$ cat src/rtl/riscv_wb_trace_tx_if.sv
// riscv_wb_trace_tx_if: byte stream from the trace framer to the UART transmitter.
interface riscv_wb_trace_tx_if;
  logic [7:0] o_tx_data;
  logic       o_tx_valid;
  logic       i_tx_ready;
  modport master (output o_tx_data, o_tx_valid, input i_tx_ready);
  modport slave (input o_tx_data, o_tx_valid, output i_tx_ready);
endinterface

$ cat src/rtl/riscv_wb_trace_tx.sv
// riscv_wb_trace_tx: captures retired instructions into a record FIFO and streams each as a 22-byte frame.
module riscv_wb_trace_tx #(
  parameter int DEPTH = 4
) (
  input  logic                       i_riscv_mw_clk,
  input  logic                       i_riscv_mw_rst,
  input  logic                       i_trace_en,
  input  logic                       i_riscv_mw_instret_wb,
  input  logic [63:0]                i_riscv_mw_pc_wb,
  input  logic [31:0]                i_riscv_mw_inst_wb,
  input  logic [4:0]                 i_riscv_mw_rdaddr_wb,
  input  logic                       i_riscv_mw_regw_wb,
  input  logic [63:0]                i_riscv_mw_rddata_wb,
  input  logic                       i_riscv_mw_gototrap_wb,
  riscv_wb_trace_tx_if.master        tx,
  output logic                       o_full,
  output logic [7:0]                 o_drop_cnt
);
  localparam int AW = (DEPTH > 1) ? $clog2(DEPTH) : 1;
  localparam int RW = 168;
  typedef enum logic {IDLE, SEND} state_t;
  state_t        state_q;
  logic [RW-1:0] mem_q [DEPTH];
  logic [RW-1:0] shadow_q, rec_d;
  logic [AW:0]   wp_q, rp_q, cnt;
  logic [4:0]    idx_q, idx_nx;
  logic [7:0]    drop_q, data_q;
  logic          valid_q, empty, last, pop, push_req, push, drop;
  logic [175:0]  frame;
  logic [63:0]   rd_eff;
  assign rd_eff   = (i_riscv_mw_regw_wb && |i_riscv_mw_rdaddr_wb) ? i_riscv_mw_rddata_wb : 64'd0;
  assign rec_d    = {i_riscv_mw_gototrap_wb, i_riscv_mw_regw_wb, 1'b0, i_riscv_mw_rdaddr_wb,
                     rd_eff, i_riscv_mw_inst_wb, i_riscv_mw_pc_wb};
  // Byte n of the frame sits at bits [8n+:8], header first.
  assign frame    = {shadow_q, 8'hA5};
  assign cnt      = wp_q - rp_q;
  assign empty    = cnt == '0;
  assign o_full   = cnt == (AW+1)'(DEPTH);
  assign last     = state_q == SEND && tx.i_tx_ready && idx_q == 5'd21;
  assign pop      = !empty && (state_q == IDLE || last);
  assign push_req = i_trace_en && i_riscv_mw_instret_wb;
  assign push     = push_req && (!o_full || pop);
  assign drop     = push_req && o_full && !pop;
  assign idx_nx   = idx_q + 5'd1;
  assign tx.o_tx_data  = data_q;
  assign tx.o_tx_valid = valid_q;
  assign o_drop_cnt    = drop_q;
  always_ff @(posedge i_riscv_mw_clk)
    if (push) mem_q[wp_q[AW-1:0]] <= rec_d;
  always_ff @(posedge i_riscv_mw_clk or posedge i_riscv_mw_rst)
    if (i_riscv_mw_rst) begin
      state_q  <= IDLE;
      shadow_q <= '0;
      wp_q     <= '0;
      rp_q     <= '0;
      idx_q    <= '0;
      drop_q   <= '0;
      data_q   <= '0;
      valid_q  <= 1'b0;
    end else begin
      if (push) wp_q <= wp_q + 1'b1;
      if (pop) rp_q <= rp_q + 1'b1;
      if (drop && drop_q != 8'hFF) drop_q <= drop_q + 8'd1;
      // A pop either starts a frame from IDLE or chains the next one after byte 21.
      if (pop) begin
        shadow_q <= mem_q[rp_q[AW-1:0]];
        idx_q    <= '0;
        state_q  <= SEND;
        valid_q  <= 1'b1;
        data_q   <= 8'hA5;
      end else if (state_q == SEND && tx.i_tx_ready) begin
        if (last) begin
          state_q <= IDLE;
          valid_q <= 1'b0;
          data_q  <= '0;
        end else begin
          idx_q  <= idx_nx;
          data_q <= frame[{idx_nx, 3'b000} +: 8];
        end
      end
    end
endmodule
$ cat src/flat_wrapper.sv
// flat-port wrapper written by rule: the top's interface ports become plain ports
module riscv_wb_trace_tx_flat 
#(
  parameter int DEPTH = 4
)
  (i_riscv_mw_clk, i_riscv_mw_rst, i_trace_en, i_riscv_mw_instret_wb, i_riscv_mw_pc_wb, i_riscv_mw_inst_wb, i_riscv_mw_rdaddr_wb, i_riscv_mw_regw_wb, i_riscv_mw_rddata_wb, i_riscv_mw_gototrap_wb, o_full, o_drop_cnt, tx_o_tx_data, tx_o_tx_valid, tx_i_tx_ready);
  riscv_wb_trace_tx_if tx_i ();
  input  logic i_riscv_mw_clk;
  input  logic i_riscv_mw_rst;
  input  logic i_trace_en;
  input  logic i_riscv_mw_instret_wb;
  input  logic [63:0] i_riscv_mw_pc_wb;
  input  logic [31:0] i_riscv_mw_inst_wb;
  input  logic [4:0] i_riscv_mw_rdaddr_wb;
  input  logic i_riscv_mw_regw_wb;
  input  logic [63:0] i_riscv_mw_rddata_wb;
  input  logic i_riscv_mw_gototrap_wb;
  output logic o_full;
  output logic [7:0] o_drop_cnt;
  output wire logic [$bits(tx_i.o_tx_data)-1:0] tx_o_tx_data;
  output wire logic [$bits(tx_i.o_tx_valid)-1:0] tx_o_tx_valid;
  input wire logic [$bits(tx_i.i_tx_ready)-1:0] tx_i_tx_ready;
  assign tx_o_tx_data = tx_i.o_tx_data;
  assign tx_o_tx_valid = tx_i.o_tx_valid;
  assign tx_i.i_tx_ready = tx_i_tx_ready;
  riscv_wb_trace_tx #(.DEPTH(DEPTH)) u_core (.i_riscv_mw_clk(i_riscv_mw_clk), .i_riscv_mw_rst(i_riscv_mw_rst), .i_trace_en(i_trace_en), .i_riscv_mw_instret_wb(i_riscv_mw_instret_wb), .i_riscv_mw_pc_wb(i_riscv_mw_pc_wb), .i_riscv_mw_inst_wb(i_riscv_mw_inst_wb), .i_riscv_mw_rdaddr_wb(i_riscv_mw_rdaddr_wb), .i_riscv_mw_regw_wb(i_riscv_mw_regw_wb), .i_riscv_mw_rddata_wb(i_riscv_mw_rddata_wb), .i_riscv_mw_gototrap_wb(i_riscv_mw_gototrap_wb), .tx(tx_i), .o_full(o_full), .o_drop_cnt(o_drop_cnt));
endmodule
$ cat config.mk
export PLATFORM = asap7
export DESIGN_NAME = riscv_wb_trace_tx_flat
export DESIGN_NICKNAME = d
export VERILOG_FILES = /design/src/rtl/riscv_wb_trace_tx_if.sv /design/src/rtl/riscv_wb_trace_tx.sv /design/src/flat_wrapper.sv
export SDC_FILE = /design/constraint.sdc
export NUM_CORES = 1
export LEC_CHECK = 0
export BUFFER_PORTS_ARGS = -buffer_cell BUFx4_ASAP7_75t_R
export CAP_MARGIN = 20
export CORE_ASPECT_RATIO = 1.25
export CORE_UTILIZATION = 62
export CORNER = TC
export DETAILED_ROUTE_END_ITERATION = 8
export PLACE_DENSITY = 0.89
export SLEW_MARGIN = 20
export SYNTH_ARGS = -nofsm -noshare
export SYNTH_HDL_FRONTEND = slang
export SYNTH_SLANG_ARGS = --single-unit
$ cat constraint.sdc
# times in ps, capacitances in fF
create_clock -name i_riscv_mw_clk -period 710 [get_ports i_riscv_mw_clk]
set_input_delay 142 -clock i_riscv_mw_clk [delete_from_list [all_inputs] [get_ports i_riscv_mw_clk]]
set_output_delay 142 -clock i_riscv_mw_clk [all_outputs]
set_load 0.5 [all_outputs]
# Yosys cells after proc, flatten, opt, wreduce, memory -nomap -nowiden
# Memory sizes are Yosys's and may differ from the RTL's. A register that Yosys moved wholly into a read port is not among the register bits.
# Index checks and enable logic that the tools add are counted.
# op_classes
n_shift,1
n_reduce_logical,20
n_eq_ne,4
mux,12
bitwise,1
n_addsub,5
# op_table
op,count
$shiftx A176 B9 Y8,1
$mux W64,1
$mux W8,3
$mux W5,3
$logic_and A1 B1 Y1,9
$add A8 B1 Y8 const B,1
$ne A8 B8 Y1 const B,1
$add A3 B1 Y3 const B,2
$add A5 B1 Y5 const B,1
$eq A5 B5 Y1 const B,1
$mux W1,5
$reduce_or A5 Y1,1
$reduce_and A2 Y1,2
$reduce_bool A2 Y1,2
$eq A3 B3 Y1 const B,1
$logic_not A1 Y1,3
$logic_not A3 Y1,1
$sub A3 B3 Y3,1
$logic_or A1 B1 Y1,2
$ne A2 B2 Y1 const B,1
$not A1 Y1,1
# word_totals
output_inout_bits,18
ram_bits,668
memories,1
regBits,196
# mem_list
memory,words,width,rd,rd_ports_with_merged_regs,write_ports,line_no,source
u_core.mem_q,4,167,1,1,1,riscv_wb_trace_tx.sv:23,logic [RW-1:0] mem_q [DEPTH];

# Longest topological paths before layout
# Gate-level depths: netlist of the first run.
# logic_depth
ltp_word,8
mapped_depth,10
ltp_nobuf,6

# Worst setup path before layout of the first run
# No wires, ideal clock.
# synth_path
kind,input port to flip-flop
start,input port tx_i_tx_ready
end,memory u_core.mem_q[3][110] (netlist bit)
setup_ps,20.0
stages,8
t_arrival_ps,381.7
required_ps,690.0
path_slack_ps,308.3
path_cell_list,AND2x2 AND4x1 OA31x2 AND3x1 BUFx3 BUFx4f BUFx2 AO21x1
# synth_via
elab_chain_len,8
# synth_lines
element,line_no,source
"start, declared",flat_wrapper.sv:22,input wire logic [$bits(tx_i.i_tx_ready)-1:0] tx_i_tx_ready;
$logic_and A1 B1 Y1 (2 in a row),riscv_wb_trace_tx.sv:39,assign last = state_q == SEND && tx.i_tx_ready && idx_q == 5'd21;
$logic_or A1 B1 Y1,riscv_wb_trace_tx.sv:40,assign pop = !empty && (state_q == IDLE || last);
$logic_and A1 B1 Y1,riscv_wb_trace_tx.sv:40,
$logic_or A1 B1 Y1,riscv_wb_trace_tx.sv:42,assign push = push_req && (!o_full || pop);
$logic_and A1 B1 Y1,riscv_wb_trace_tx.sv:42,
$mux W1,riscv_wb_trace_tx.sv:49,if (push) mem_q[wp_q[AW-1:0]] <= rec_d;
$mux W1 (implied by the code),riscv_wb_trace_tx.sv:49,
"end, declared",riscv_wb_trace_tx.sv:23,
# No other way between the ends.

# Worst setup path after layout of the first run
# layout_path
start,register u_core.idx_q[1]
end,memory u_core.mem_q[2][26] (netlist bit)
# layout_via
elab_chain_len,8
# layout_lines
element,line_no,source
"start, declared",riscv_wb_trace_tx.sv:26,"logic [4:0] idx_q, idx_nx;"
"start signal, assigned",riscv_wb_trace_tx.sv:77,idx_q <= idx_nx;
$eq A5 B5 Y1,riscv_wb_trace_tx.sv:39,
$logic_and A1 B1 Y1,riscv_wb_trace_tx.sv:39,
$logic_or A1 B1 Y1,riscv_wb_trace_tx.sv:40,
$logic_and A1 B1 Y1,riscv_wb_trace_tx.sv:40,
$logic_or A1 B1 Y1,riscv_wb_trace_tx.sv:42,
$logic_and A1 B1 Y1,riscv_wb_trace_tx.sv:42,
$mux W1,riscv_wb_trace_tx.sv:49,
$mux W1 (implied by the code),riscv_wb_trace_tx.sv:49,
# No other way between the ends.

==> results of run 1 <==
==> final timing paths <==
kind | end | from
setup reg to reg | u_core.mem_q[2][26] | u_core.idx_q[1]
setup / recovery | u_core.mem_q[2][26] | u_core.idx_q[1]
hold / removal | u_core.shadow_q[16] | u_core.shadow_q[16]
min in group asynchronous | u_core.shadow_q[126] | i_riscv_mw_rst
max in group asynchronous | u_core.shadow_q[25] | i_riscv_mw_rst
hold reg to reg | u_core.shadow_q[16] | u_core.shadow_q[16]
==> cell families after synthesis <==
family / share of synthesized area (%)
other: 0.00764
AO/OA/AOI/OAI: 26.1
XOR/XNOR: 0.509
buffers and inverters: 8.13
flip-flops: 46.9
AND/OR/NAND/NOR: 18.3
==> per-layer routing <==
metal / vias up / track usage, % / part of all wire, %
M1: 14274 / - / -
M2: 20069 / 28.9 / 34
M3: 2310 / 26.3 / 51
M4: 246 / 2.26 / 11
M5: 2 / 3.14 / 3.7
M6: 0 / 0 / 0
M7: - / 0 / 0
==> registers in the layout (all words and copies together) (netlist names) <==
register	count
u_core.rp_q	3
u_core.tx.o_tx_data	8
u_core.mem_q	668
u_core.shadow_q	167
u_core.wp_q	3
u_core.idx_q	5
u_core.o_drop_cnt	8
u_core.tx.o_tx_valid	1
==> placed cells by master (no fill, tap or decap), types with 10 or more instances in the layout <==
| cell | count |
|---|---|
| AND2x2_ASAP7_75t_R | 265 |
| AND3x1_ASAP7_75t_R | 14 |
| AO21x1_ASAP7_75t_R | 866 |
| AO32x1_ASAP7_75t_R | 10 |
| AOI21x1_ASAP7_75t_R | 170 |
| BUFx10_ASAP7_75t_R | 10 |
| BUFx16f_ASAP7_75t_R | 39 |
| BUFx24_ASAP7_75t_R | 11 |
| BUFx3_ASAP7_75t_R | 17 |
| BUFx4_ASAP7_75t_R | 190 |
| BUFx6f_ASAP7_75t_R | 22 |
| DFFASRHQNx1_ASAP7_75t_R | 195 |
| DFFHQNx1_ASAP7_75t_R | 668 |
| INVx1_ASAP7_75t_R | 394 |
| NAND2x1_ASAP7_75t_R | 200 |
| NOR2x1_ASAP7_75t_R | 674 |
| OA211x2_ASAP7_75t_R | 369 |
| OA21x2_ASAP7_75t_R | 12 |
| OA222x2_ASAP7_75t_R | 13 |
| OAI21x1_ASAP7_75t_R | 10 |
| OR3x1_ASAP7_75t_R | 20 |
| TIEHIx1_ASAP7_75t_R | 195 |
| XNOR2x2_ASAP7_75t_R | 13 |
==> power by group <==
group | total (mW) | switching (mW) | internal [mW]
Combinational | 2.26 | 1.05 | 1.21
Clock | 0.983 | 0.484 | 0.499
Sequential | 3.02 | 0.468 | 2.55
==> stage by stage <==
stage	setup WS, ps	hold slack, ps	total power [mW]
2_1_floorplan	34.1	54.3	5.07
3_3_place_gp	168	56.4	5.23
3_5_place_dp	163	56.6	5.28
4_1_cts	197	56.0	6.23
5_1_grt	159	57.7	6.44
6_report	166	55.6	6.26
==> worst max-delay path, cell delays in order (launching register included) <==
cell and delay (ps):
DFFASRHQNx1_ASAP7_75t_R 120, AND4x1_ASAP7_75t_R 69, OA31x2_ASAP7_75t_R 47, AND3x1_ASAP7_75t_R 127, BUFx24_ASAP7_75t_R 70, NOR2x1_ASAP7_75t_R 27
AO21x1_ASAP7_75t_R 27
==> layout make-up <==
cell class                 count  share of cell area (%)
sequential                   863                    44.2
multi-input combinational   2695                    42.4
timing repair buffer         242                    4.76
inverter                     394                    2.85
clock buffer                  65                    2.76
tap                          313                    1.50
tie                          195                    1.40
clock inverter                12                   0.189
==> reports/metrics.json, run 1 <==
{
  "synth_top_cells_by_area": {"value": "DFFHQNx1_ASAP7_75t_R (34%), AO21x1_ASAP7_75t_R (13%), DFFASRHQNx1_ASAP7_75t_R (13%)"},
  "avg_wl_per_cell": {"value": 2.33, "unit": "um"},
  "die_width": {"value": 29.2, "unit": "um"},
  "timing_max_transition_violations_final": {"value": 0},
  "r2r.worst_path.cells": {"value": 6},
  "fin_skew": {"value": 11.2, "unit": "ps"},
  "row_count": {"value": 125},
  "tritoncts": {"value": "done"},
  "clk-insertion-delay-late": {"value": 100, "unit": "ps"},
  "global_route.usage.total": {"value": 12.4, "unit": "%"},
  "post-place-cells": {"value": 4694},
  "worstHoldPathType": {"value": "flop to flop"},
  "area.sequential": {"value": 269, "unit": "sq um"},
  "maximum_root_to_sink_buffer_count": {"value": 3},
  "yosysSeqAreaShare": {"value": 46.9, "unit": "%"},
  "design.portCount": {"value": 190},
  "layoutNonFillerInstCount": {"value": 4779},
  "cts-htree-levels": {"value": 2},
  "synth.distinct_cells": {"value": 41},
  "netlist.top_cell.by_area": {"value": "DFFHQNx1_ASAP7_75t_R"},
  "setup.worst_path.end_class": {"value": "flop"},
  "outcome": {"value": "completed"},
  "worst-path-max-fanout": {"value": 74},
  "dominantRegCellSynth": {"value": "DFFHQNx1_ASAP7_75t_R"},
  "min_period": {"value": 544, "unit": "ps"},
  "detailed_place.area": {"value": 587, "unit": "sq um"},
  "area_growth": {"value": 6.15, "unit": "%"},
  "drc": {"value": 0},
  "maxCapViolCount": {"value": 0},
  "period_share": {"value": 76.6, "unit": "%"},
  "slew-limit-headroom": {"value": 5.05, "unit": "%"},
  "postCtsSetupBuffers": {"value": 0},
  "vias_in_the_first_global_route": {"value": 33410},
  "cells_resized_by_post_cts_repair": {"value": 0},
  "die_h": {"value": 36.0, "unit": "um"},
  "grt_overflow": {"value": 0},
  "layout.cell_area.non_filler": {"value": 608, "unit": "sq um"},
  "post-synth-top-area-fraction": {"value": 34.0, "unit": "%"},
  "layout.filler_cells": {"value": 4384},
  "via_per_inst": {"value": 7.72},
  "synth-async-reset-ratio": {"value": 22.6, "unit": "%"},
  "fp.coreArea": {"value": 915, "unit": "sq um"},
  "clockRootBuffer": {"value": "BUFx8_ASAP7_75t_R"},
  "max_freq": {"value": 1840, "unit": "MHz"},
  "wl_m4": {"value": 1220, "unit": "um"},
  "post_synthesis_cells": {"value": 4286},
  "antenna_violating_nets_post_route": {"value": 0},
  "fin_setup_tns": {"value": 0, "unit": "ps"},
  "worst-endpoint-arrival": {"value": 633, "unit": "ps"},
  "grt_max_degree": {"value": 185},
  "m3_wl_post_dr": {"value": 5680, "unit": "um"},
  "routed-via-count": {"value": 36901},
  "setup_repair_after_global_routing_missed_its_margin": {"value": "no"},
  "leakagePower": {"value": 527, "unit": "nW"},
  "finish.utilization": {"value": 66.5, "unit": "%"},
  "cts_inserted_buffers": {"value": 42},
  "buffer_ports.inserted": {"value": 189},
  "antenna_cells_inserted": {"value": 0},
  "drt-initial-drc-count": {"value": 1235},
  "final_hpwl_dp": {"value": 7060, "unit": "um"},
  "floorplan.die_area": {"value": 1050, "unit": "sq um"},
  "yosysWarnings": {"value": 1},
  "net_count_final": {"value": 4605},
  "firstDrtPassIters": {"value": 6},
  "hold_violations": {"value": 0},
  "regToRegSetupSlack": {"value": 166, "unit": "ps"},
  "cp-start-kind": {"value": "flop"},
  "clk_pin_slew": {"value": 21, "unit": "ps"},
  "postSynthRegisterBits": {"value": 863},
  "most_instantiated_library_cell_after_synthesis": {"value": "AO21x1_ASAP7_75t_R"},
  "initial_core_util": {"value": 62.6, "unit": "%"},
  "critPathRequiredTime": {"value": 799, "unit": "ps"},
  "ctsHoldBuffers": {"value": 0},
  "number_of_sinks_driven_by_the_clock_tree": {"value": 863},
  "setup_violations_final": {"value": 0},
  "routed_wirelength": {"value": 11100, "unit": "um"},
  "worst-setup-path-type": {"value": "flop to flop"},
  "min_path_cells": {"value": 1},
  "gp_congestion": {"value": 0.572},
  "multi_input_comb_area": {"value": 258, "unit": "sq um"},
  "wirelength_m2": {"value": 3820, "unit": "um"},
  "most_frequent_cells_after_synthesis": {"value": "AO21x1_ASAP7_75t_R (866), NOR2x1_ASAP7_75t_R (674), DFFHQNx1_ASAP7_75t_R (668), INVx1_ASAP7_75t_R (394), OA211x2_ASAP7_75t_R (369)"},
  "power_density": {"value": 10300, "unit": "nW/um^2"},
  "share_of_layout_cells_above_drive_strength_1": {"value": 22.8, "unit": "%"},
  "avgSynthCellArea": {"value": 0.134, "unit": "sq um"},
  "worstMarginPinSlew": {"value": 304, "unit": "ps"},
  "grt_first_pass_wirelength": {"value": 17400, "unit": "um"},
  "post_synth_instance_area": {"value": 573, "unit": "sq um"},
  "max_rail_drop_vdd": {"value": 5840, "unit": "uV"}
}
Power figures use the tool's default switching activity.
==> run 2: changes to the inputs <==
- CORE_UTILIZATION: 62 -> 56
- PLACE_DENSITY: 0.89 -> 0.85
- clock period: 710 -> 440 ps (I/O delays scaled with it)
==> run 2 against run 1 <==
The run now ends with max-slew violations unresolved. Critical path type unchanged. Total power rose by 61%. Clock power rose by 60%. Register-to-register slack got worse by 160 ps. Fmax rose by 26%. Worst hold slack got worse by 40 ps.
==> reports/metrics.json, run 2 (synthesized netlist as in run 1, its figures left out) <==
{
  "outcome": {"value": "finished with violations"},
  "violations": {"value": "max-slew violations"},
  "routed-via-count": {"value": 36978, "change": "+0.21%"},
  "timing_max_transition_violations_final": {"value": 16, "change": "+16"},
  "cp-start-kind": {"value": "flop"},
  "maxCapViolCount": {"value": 0, "change": "unchanged"},
  "fp.coreArea": {"value": 1020, "unit": "sq um", "change": "+11%"},
  "layout_setup_ws": {"value": 9.68, "unit": "ps", "change": "-157 ps"},
  "grt_first_pass_wirelength": {"value": 17400, "unit": "um", "change": "about the same"},
  "critical_path.startpoint": {"value": "u_core.rp_q[0]"},
  "grt_max_degree": {"value": 338, "change": "+83%"},
  "timing.critical_path.to": {"value": "u_core.shadow_q[78]"},
  "regToRegSetupSlack": {"value": 10, "unit": "ps", "change": "-157 ps"},
  "largest_register_ff_count": {"value": 668, "change": "unchanged"},
  "cp.depth": {"value": 6, "change": "unchanged"},
  "global_route.usage.total": {"value": 11.5, "unit": "%", "change": "-0.97 points"},
  "buffer_ports.inserted": {"value": 189, "change": "unchanged"},
  "ctsHoldBuffers": {"value": 0, "change": "unchanged"},
  "avg_wl_per_cell": {"value": 2.34, "unit": "um", "change": "+0.51%"},
  "critPathRequiredTime": {"value": 527, "unit": "ps", "change": "-272 ps"},
  "via_per_inst": {"value": 7.64, "change": "-1.1%"},
  "setup_violations_final": {"value": 0, "change": "unchanged"},
  "worst-setup-path-type": {"value": "flop to flop"},
  "routed_wirelength": {"value": 11300, "unit": "um", "change": "+1.8%"},
  "number_of_sinks_driven_by_the_clock_tree": {"value": 863, "change": "unchanged"},
  "tritoncts": {"value": "done"},
  "setup.worst_path.end_class": {"value": "flop"},
  "design.portCount": {"value": 190, "change": "unchanged"},
  "layout_common_cells": {"value": "AO21x1_ASAP7_75t_R (866), NOR2x1_ASAP7_75t_R (674), DFFHQNx1_ASAP7_75t_R (668), INVx1_ASAP7_75t_R (393), OA211x2_ASAP7_75t_R (369)"},
  "net_count_final": {"value": 4650, "change": "+0.98%"},
  "worst-path-max-fanout": {"value": 141, "change": "+91%"},
  "post-place-ws": {"value": 30.3, "unit": "ps", "change": "-132 ps"},
  "worst_path_dominant_cell_family": {"value": "compound AO/OA/AOI/OAI gates"},
  "drc": {"value": 0, "change": "unchanged"},
  "crit_buf_inv": {"value": 3, "change": "+2"},
  "cts_inserted_buffers": {"value": 42, "change": "unchanged"},
  "worstMarginPinSlew": {"value": 324, "unit": "ps", "change": "+20.1 ps"},
  "vias_in_the_first_global_route": {"value": 33132, "change": "-0.83%"},
  "r2r.worst_path.cells": {"value": 6, "change": "unchanged"},
  "power_density": {"value": 16500, "unit": "nW/um^2", "change": "+60%"},
  "slew-limit-headroom": {"value": -1.22, "unit": "%", "change": "-6.3 points"},
  "worst-endpoint-arrival": {"value": 517, "unit": "ps", "change": "-115 ps"},
  "leakagePower": {"value": 536, "unit": "nW", "change": "+1.9%"},
  "share_of_layout_cells_above_drive_strength_1": {"value": 23.6, "unit": "%", "change": "+0.79 points"},
  "floorplan.die_area": {"value": 1160, "unit": "sq um", "change": "+10%"},
  "layout.filler_cells": {"value": 5012, "change": "+14%"},
  "firstDrtPassIters": {"value": 4, "change": "-2"},
  "grt_overflow": {"value": 0, "change": "unchanged"},
  "max_rail_drop_vdd": {"value": 5360, "unit": "uV", "change": "-8.2%"},
  "antenna_violating_nets_post_route": {"value": 0, "change": "unchanged"},
  "critPathSlowestCell": {"value": "OA211x2_ASAP7_75t_R"},
  "fin_setup_tns": {"value": 0, "unit": "ps", "change": "unchanged"},
  "min_period": {"value": 430, "unit": "ps", "change": "-113 ps"},
  "clk_pin_slew": {"value": 22, "unit": "ps", "change": "about the same"},
  "critical_path.cell_chain": {"value": "BUFx24, BUFx24, OA211x2, INVx1, OA211x2, AOI21x1"},
  "clk-insertion-delay-late": {"value": 101, "unit": "ps", "change": "about the same"},
  "initial_core_util": {"value": 56.3, "unit": "%", "change": "-6.3 points"},
  "critical_path.max_stage_delay": {"value": 115, "unit": "ps", "change": "-12 ps"},
  "cts-htree-levels": {"value": 2, "change": "unchanged"},
  "antenna_cells_inserted": {"value": 0, "change": "unchanged"},
  "drt-initial-drc-count": {"value": 1048, "change": "-15%"},
  "gp_congestion": {"value": 0.584, "change": "+2.1%"},
  "reg2reg_to": {"value": "u_core.shadow_q[78]"},
  "max_freq": {"value": 2320, "unit": "MHz", "change": "+26%"},
  "rr_startpoint": {"value": "u_core.rp_q[0]"},
  "die_width": {"value": 30.6, "unit": "um", "change": "+4.9%"},
  "final_hpwl_dp": {"value": 7490, "unit": "um", "change": "+6.0%"},
  "setup_repair_after_global_routing_missed_its_margin": {"value": "no"},
  "row_count": {"value": 132, "change": "+5.6%"},
  "hold_violations": {"value": 0, "change": "unchanged"},
  "worstHoldPathType": {"value": "primary input to flop"},
  "area_growth": {"value": 7.02, "unit": "%"},
  "fin_skew": {"value": 11.7, "unit": "ps", "change": "+0.424 ps"},
  "clockRootBuffer": {"value": "BUFx8_ASAP7_75t_R"},
  "period_share": {"value": 97.8, "unit": "%", "change": "+21 points"},
  "most_common_cell_after_layout_fill_and_taps_aside": {"value": "AO21x1_ASAP7_75t_R"},
  "maximum_root_to_sink_buffer_count": {"value": 3, "change": "unchanged"},
  "die_h": {"value": 37.8, "unit": "um", "change": "+4.9%"}
}
-- run 2: changes by cell type in the layout (fill, tap and decap cells not counted), moves of 2 or more --
cell,change
BUFx10_ASAP7_75t_R,+9
BUFx16f_ASAP7_75t_R,+2
BUFx24_ASAP7_75t_R,-5
BUFx3_ASAP7_75t_R,+21
BUFx6f_ASAP7_75t_R,+17
INVx5_ASAP7_75t_R,+4
-- run 2: final cells by class --
class | instances | area [sq um] | share of cell area [%]
repair buffers | 287 | 33.9 | 5.52
clock buffers | 63 | 16.3 | 2.66
tie cells | 195 | 8.53 | 1.39
multi-input cells | 2695 | 258 | 42.0
well taps | 331 | 9.65 | 1.57
clock inverters | 14 | 1.15 | 0.188
flip-flops and latches | 863 | 269 | 43.8
inverters | 394 | 17.4 | 2.83
-- run 2: worst reg2reg max path: stages, from the launching register on --
cell and delay, ps:
DFFASRHQNx1_ASAP7_75t_R 74, BUFx24_ASAP7_75t_R 40, BUFx24_ASAP7_75t_R 36, OA211x2_ASAP7_75t_R 216
INVx1_ASAP7_75t_R 13, OA211x2_ASAP7_75t_R 29, AOI21x1_ASAP7_75t_R 11
-- run 2: worst min path at each step --
stage | start | endpoint | slack [ps] | depth (start not counted)
2_1_floorplan | u_core.shadow_q[16] | u_core.shadow_q[16] | 54 | 1
3_3_place_gp | u_core.shadow_q[4] | u_core.shadow_q[4] | 56 | 1
3_5_place_dp | u_core.shadow_q[146] | u_core.shadow_q[146] | 57 | 1
4_1_cts | i_riscv_mw_pc_wb[38] | u_core.mem_q[2][38] | 11 | 2
5_1_grt | i_riscv_mw_pc_wb[50] | u_core.mem_q[3][50] | 9 | 2
6_report | i_riscv_mw_pc_wb[28] | u_core.mem_q[1][28] | 16 | 2
-- run 2: where the power goes --
group	internal, mW	total [mW]	switching (mW)
combinational	1.98	3.68	1.70
sequential	4.12	4.86	0.746
clock	0.784	1.57	0.787
-- run 2: repair_timing --
action,4_1_cts,5_1_grt
setup buffers,0,0
setup endpoints to repair,0,21
endpoints found under the hold margin,0,0
resized for setup,0,0
-- run 2: stage by stage --
step                power, mW  utilization [%]  cell area (sq um)  hold WS, ps  cells
floorplan                8.17                -                581         54.3   4480
global placement         8.49             58.3                594         56.4   4760
detailed placement       8.55             58.3                594         57.4   4760
CTS                      10.1             60.0                611         10.6   4837
global route             10.4             60.2                613         8.74   4842
finish                   10.1             60.2                613         15.5   4842
-- run 2: routing by layer --
metal | up-vias | track usage [%] | share of wire [%] | wire, um
M2 | 20263 | 26.8 | 35 | 3960
M3 | 2128 | 24.5 | 52 | 5850
M5 | 2 | 2.63 | 3.3 | 373
M7 | - | 0 | 0 | 0
M6 | 0 | 0 | 0 | 0
M1 | 14364 | - | - | -
M4 | 221 | 1.92 | 10 | 1150
==> run 3: changes to the inputs <==
- CAP_MARGIN: 20 -> not set
- CORE_UTILIZATION: 56 -> 67
- PLACE_DENSITY: 0.85 -> 0.95
- clock period: 440 -> 560 ps (I/O delays scaled with it)
==> run 3 against run 2 <==
The flow still finishes with violations (max-slew violations). Via count increased by 1.2%. Core utilization up 12 points. Clock power shrank 20%. Non-clock buffer count shrank 36. Worst setup slack improved by 61 ps. Sequential share of layout area up 0.31 points. Critical endpoint is now u_core.mem_q[0][39].
==> reports/metrics.json, run 3 (synthesized netlist as in run 1, its figures left out) <==
{
  "sw_frac_of_total": {"value": 32.1, "unit": "%", "change": "+0.084 points"},
  "violations": {"value": "max-slew violations"},
  "drt-initial-drc-count": {"value": 1080, "change": "+3.1%"},
  "m3_wl_post_dr": {"value": 5860, "unit": "um", "change": "+0.17%"},
  "max_freq": {"value": 2050, "unit": "MHz", "change": "-12%"},
  "fp.coreArea": {"value": 845, "unit": "sq um", "change": "-17%"},
  "drc": {"value": 0, "change": "unchanged"},
  "worstMarginPinSlew": {"value": 331, "unit": "ps", "change": "+6.87 ps"},
  "routed-via-count": {"value": 37420, "change": "+1.2%"},
  "ctsHoldBuffers": {"value": 0, "change": "unchanged"},
  "design.portCount": {"value": 190, "change": "unchanged"},
  "clk_pin_slew": {"value": 18, "unit": "ps", "change": "-4 ps"},
  "buffer_ports.inserted": {"value": 189, "change": "unchanged"},
  "outcome": {"value": "finished with violations"},
  "cell_internal_pwr": {"value": 5.41, "unit": "mW", "change": "-21%"},
  "die_width": {"value": 28.2, "unit": "um", "change": "-8.0%"},
  "setup_violations_final": {"value": 0, "change": "unchanged"},
  "layout.cell_area.non_filler": {"value": 609, "unit": "sq um", "change": "-0.70%"},
  "layout_common_cells": {"value": "AO21x1_ASAP7_75t_R (866), NOR2x1_ASAP7_75t_R (674), DFFHQNx1_ASAP7_75t_R (668), INVx1_ASAP7_75t_R (392), OA211x2_ASAP7_75t_R (369)"},
  "floorplan.die_area": {"value": 977, "unit": "sq um", "change": "-15%"},
  "via_per_inst": {"value": 7.84, "change": "+2.6%"},
  "maximum_root_to_sink_buffer_count": {"value": 3, "change": "unchanged"},
  "worstHoldPathType": {"value": "primary input to asynchronous set/reset pin"},
  "cts-htree-levels": {"value": 2, "change": "unchanged"},
  "r2r.worst_path.cells": {"value": 7, "change": "+1"},
  "grt_overflow": {"value": 0, "change": "unchanged"},
  "grt_first_pass_wirelength": {"value": 17500, "unit": "um", "change": "+0.22%"},
  "slew-limit-headroom": {"value": -3.37, "unit": "%", "change": "-2.1 points"},
  "design_power_total": {"value": 7.96, "unit": "mW", "change": "-21%"},
  "net_count_final": {"value": 4614, "change": "-0.77%"},
  "maxCapViolCount": {"value": 0, "change": "unchanged"},
  "wl_m4": {"value": 1420, "unit": "um", "change": "+23%"},
  "largest_register_ff_count": {"value": 668, "change": "unchanged"},
  "power.share.sequential": {"value": 48.2, "unit": "%", "change": "about the same"},
  "cells_resized_by_post_cts_repair": {"value": 0, "change": "unchanged"},
  "area_growth": {"value": 6.27, "unit": "%"},
  "row_count": {"value": 120, "change": "-9.1%"},
  "max_rail_drop_vdd": {"value": 5740, "unit": "uV", "change": "+7.0%"},
  "firstDrtPassIters": {"value": 5, "change": "+1"},
  "routed_wirelength": {"value": 11200, "unit": "um", "change": "-0.84%"},
  "grt_max_degree": {"value": 259, "change": "-23%"},
  "initial_core_util": {"value": 67.8, "unit": "%", "change": "+12 points"},
  "period_share": {"value": 87.3, "unit": "%", "change": "-10 points"},
  "worst-endpoint-arrival": {"value": 576, "unit": "ps", "change": "+58 ps"},
  "cp-start-kind": {"value": "flop"},
  "tritoncts": {"value": "done"},
  "critPathRequiredTime": {"value": 647, "unit": "ps", "change": "+120 ps"},
  "wirelength_m2": {"value": 3480, "unit": "um", "change": "-12%"},
  "leakagePower": {"value": 529, "unit": "nW", "change": "-1.4%"},
  "number_of_sinks_driven_by_the_clock_tree": {"value": 863, "change": "unchanged"},
  "combPwrFrac": {"value": 36.2, "unit": "%", "change": "-0.2 points"},
  "fin_setup_tns": {"value": 0, "unit": "ps", "change": "unchanged"},
  "power.net_switching": {"value": 2.55, "unit": "mW", "change": "-21%"},
  "most_common_cell_after_layout_fill_and_taps_aside": {"value": "AO21x1_ASAP7_75t_R"},
  "antenna_cells_inserted": {"value": 0, "change": "unchanged"},
  "p_clk_share": {"value": 15.7, "unit": "%", "change": "+0.2 points"},
  "die_h": {"value": 34.7, "unit": "um", "change": "-8.1%"},
  "clk-insertion-delay-late": {"value": 102, "unit": "ps", "change": "about the same"},
  "detailed_place.area": {"value": 588, "unit": "sq um", "change": "-0.94%"},
  "setup_repair_after_global_routing_missed_its_margin": {"value": "no"},
  "worst-setup-path-type": {"value": "flop to flop"},
  "postCtsSetupBuffers": {"value": 0, "change": "unchanged"},
  "power_density": {"value": 13100, "unit": "nW/um^2", "change": "-21%"},
  "vias_in_the_first_global_route": {"value": 34135, "change": "+3.0%"},
  "antenna_violating_nets_post_route": {"value": 0, "change": "unchanged"},
  "fin_skew": {"value": 10.5, "unit": "ps", "change": "-1.14 ps"},
  "min_period": {"value": 489, "unit": "ps", "change": "+58.6 ps"},
  "worst-path-max-fanout": {"value": 116, "change": "-18%"},
  "clockRootBuffer": {"value": "BUFx8_ASAP7_75t_R"},
  "share_of_layout_cells_above_drive_strength_1": {"value": 23.0, "unit": "%", "change": "-0.59 points"},
  "final_hpwl_dp": {"value": 7170, "unit": "um", "change": "-4.3%"},
  "cts_inserted_buffers": {"value": 42, "change": "unchanged"},
  "gp_congestion": {"value": 0.589, "change": "+0.84%"},
  "global_route.usage.total": {"value": 13.5, "unit": "%", "change": "+2.0 points"},
  "setup.worst_path.end_class": {"value": "flop"},
  "avg_wl_per_cell": {"value": 2.35, "unit": "um", "change": "+0.53%"},
  "hold_violations": {"value": 0, "change": "unchanged"},
  "timing_max_transition_violations_final": {"value": 19, "change": "+3"}
}
[run 3: changes by cell type in the layout (fill, tap and decap cells not counted), sizes merged]
| cell | change |
|---|---|
| BUF | -33 |
| INV | -3 |
[run 3: power groups by stage]
stage	Clock, mW	Combinational [mW]	Sequential [mW]
floorplan	0	2.60	3.82
global placement	0	2.75	3.87
detailed placement	0	2.80	3.89
CTS	1.24	2.82	3.83
global route	1.29	3.00	3.87
finish	1.25	2.88	3.83
[run 3: metal layers]
layer	GRT usage [%]	vias up	part of all wire, %
M4	3.00	296	13
M5	3.64	2	4.2
M6	0	0	0.0089
M7	0	-	0
M2	29.6	20172	31
M1	-	14292	-
M3	29.5	2658	52
[run 3: layout make-up]
cell class | instances | area, sq um
clock buffers | 66 | 16.8
repair buffers | 251 | 30.2
well taps | 301 | 8.78
multi-input cells | 2695 | 258
tie cells | 195 | 8.53
flip-flops and latches | 863 | 269
inverters | 394 | 17.3
clock inverters | 11 | 0.846
fillers | 3730 | 236
[run 3: worst max-delay path: stages, from the launching register on]
cell                     delay, ps
DFFASRHQNx1_ASAP7_75t_R         98
NOR2x1_ASAP7_75t_R              20
AND4x1_ASAP7_75t_R              51
OA31x2_ASAP7_75t_R              47
AND3x1_ASAP7_75t_R              48
BUFx24_ASAP7_75t_R              42
NOR2x1_ASAP7_75t_R              39
AO21x1_ASAP7_75t_R              32
[run 3: metrics by stage]
step / std cells / hold WS [ps] / worst slack (ps) / utilization [%]
3_5_place_dp: 4692 / 56.9 / 104 / 69.6
3_3_place_gp: 4692 / 56.4 / 108 / 69.6
4_1_cts: 4769 / 36.3 / 126 / 71.7
2_1_floorplan: 4480 / 54.3 / 188 / -
5_1_grt: 4776 / 23.0 / 74.2 / 72.0
6_report: 4776 / 29.1 / 71.1 / 72.0
[run 3: final timing paths]
check	startpoint	to	slack (ps)
min in group i_riscv_mw_clk	i_riscv_mw_pc_wb[32]	u_core.mem_q[0][32]	39
min	i_riscv_mw_rst	u_core.shadow_q[53]	29
min reg2reg	u_core.shadow_q[1]	u_core.shadow_q[1]	56
max reg2reg	u_core.idx_q[2]	u_core.mem_q[0][39]	71
max in group asynchronous	i_riscv_mw_rst	u_core.shadow_q[138]	350
max	u_core.idx_q[2]	u_core.mem_q[0][39]	71
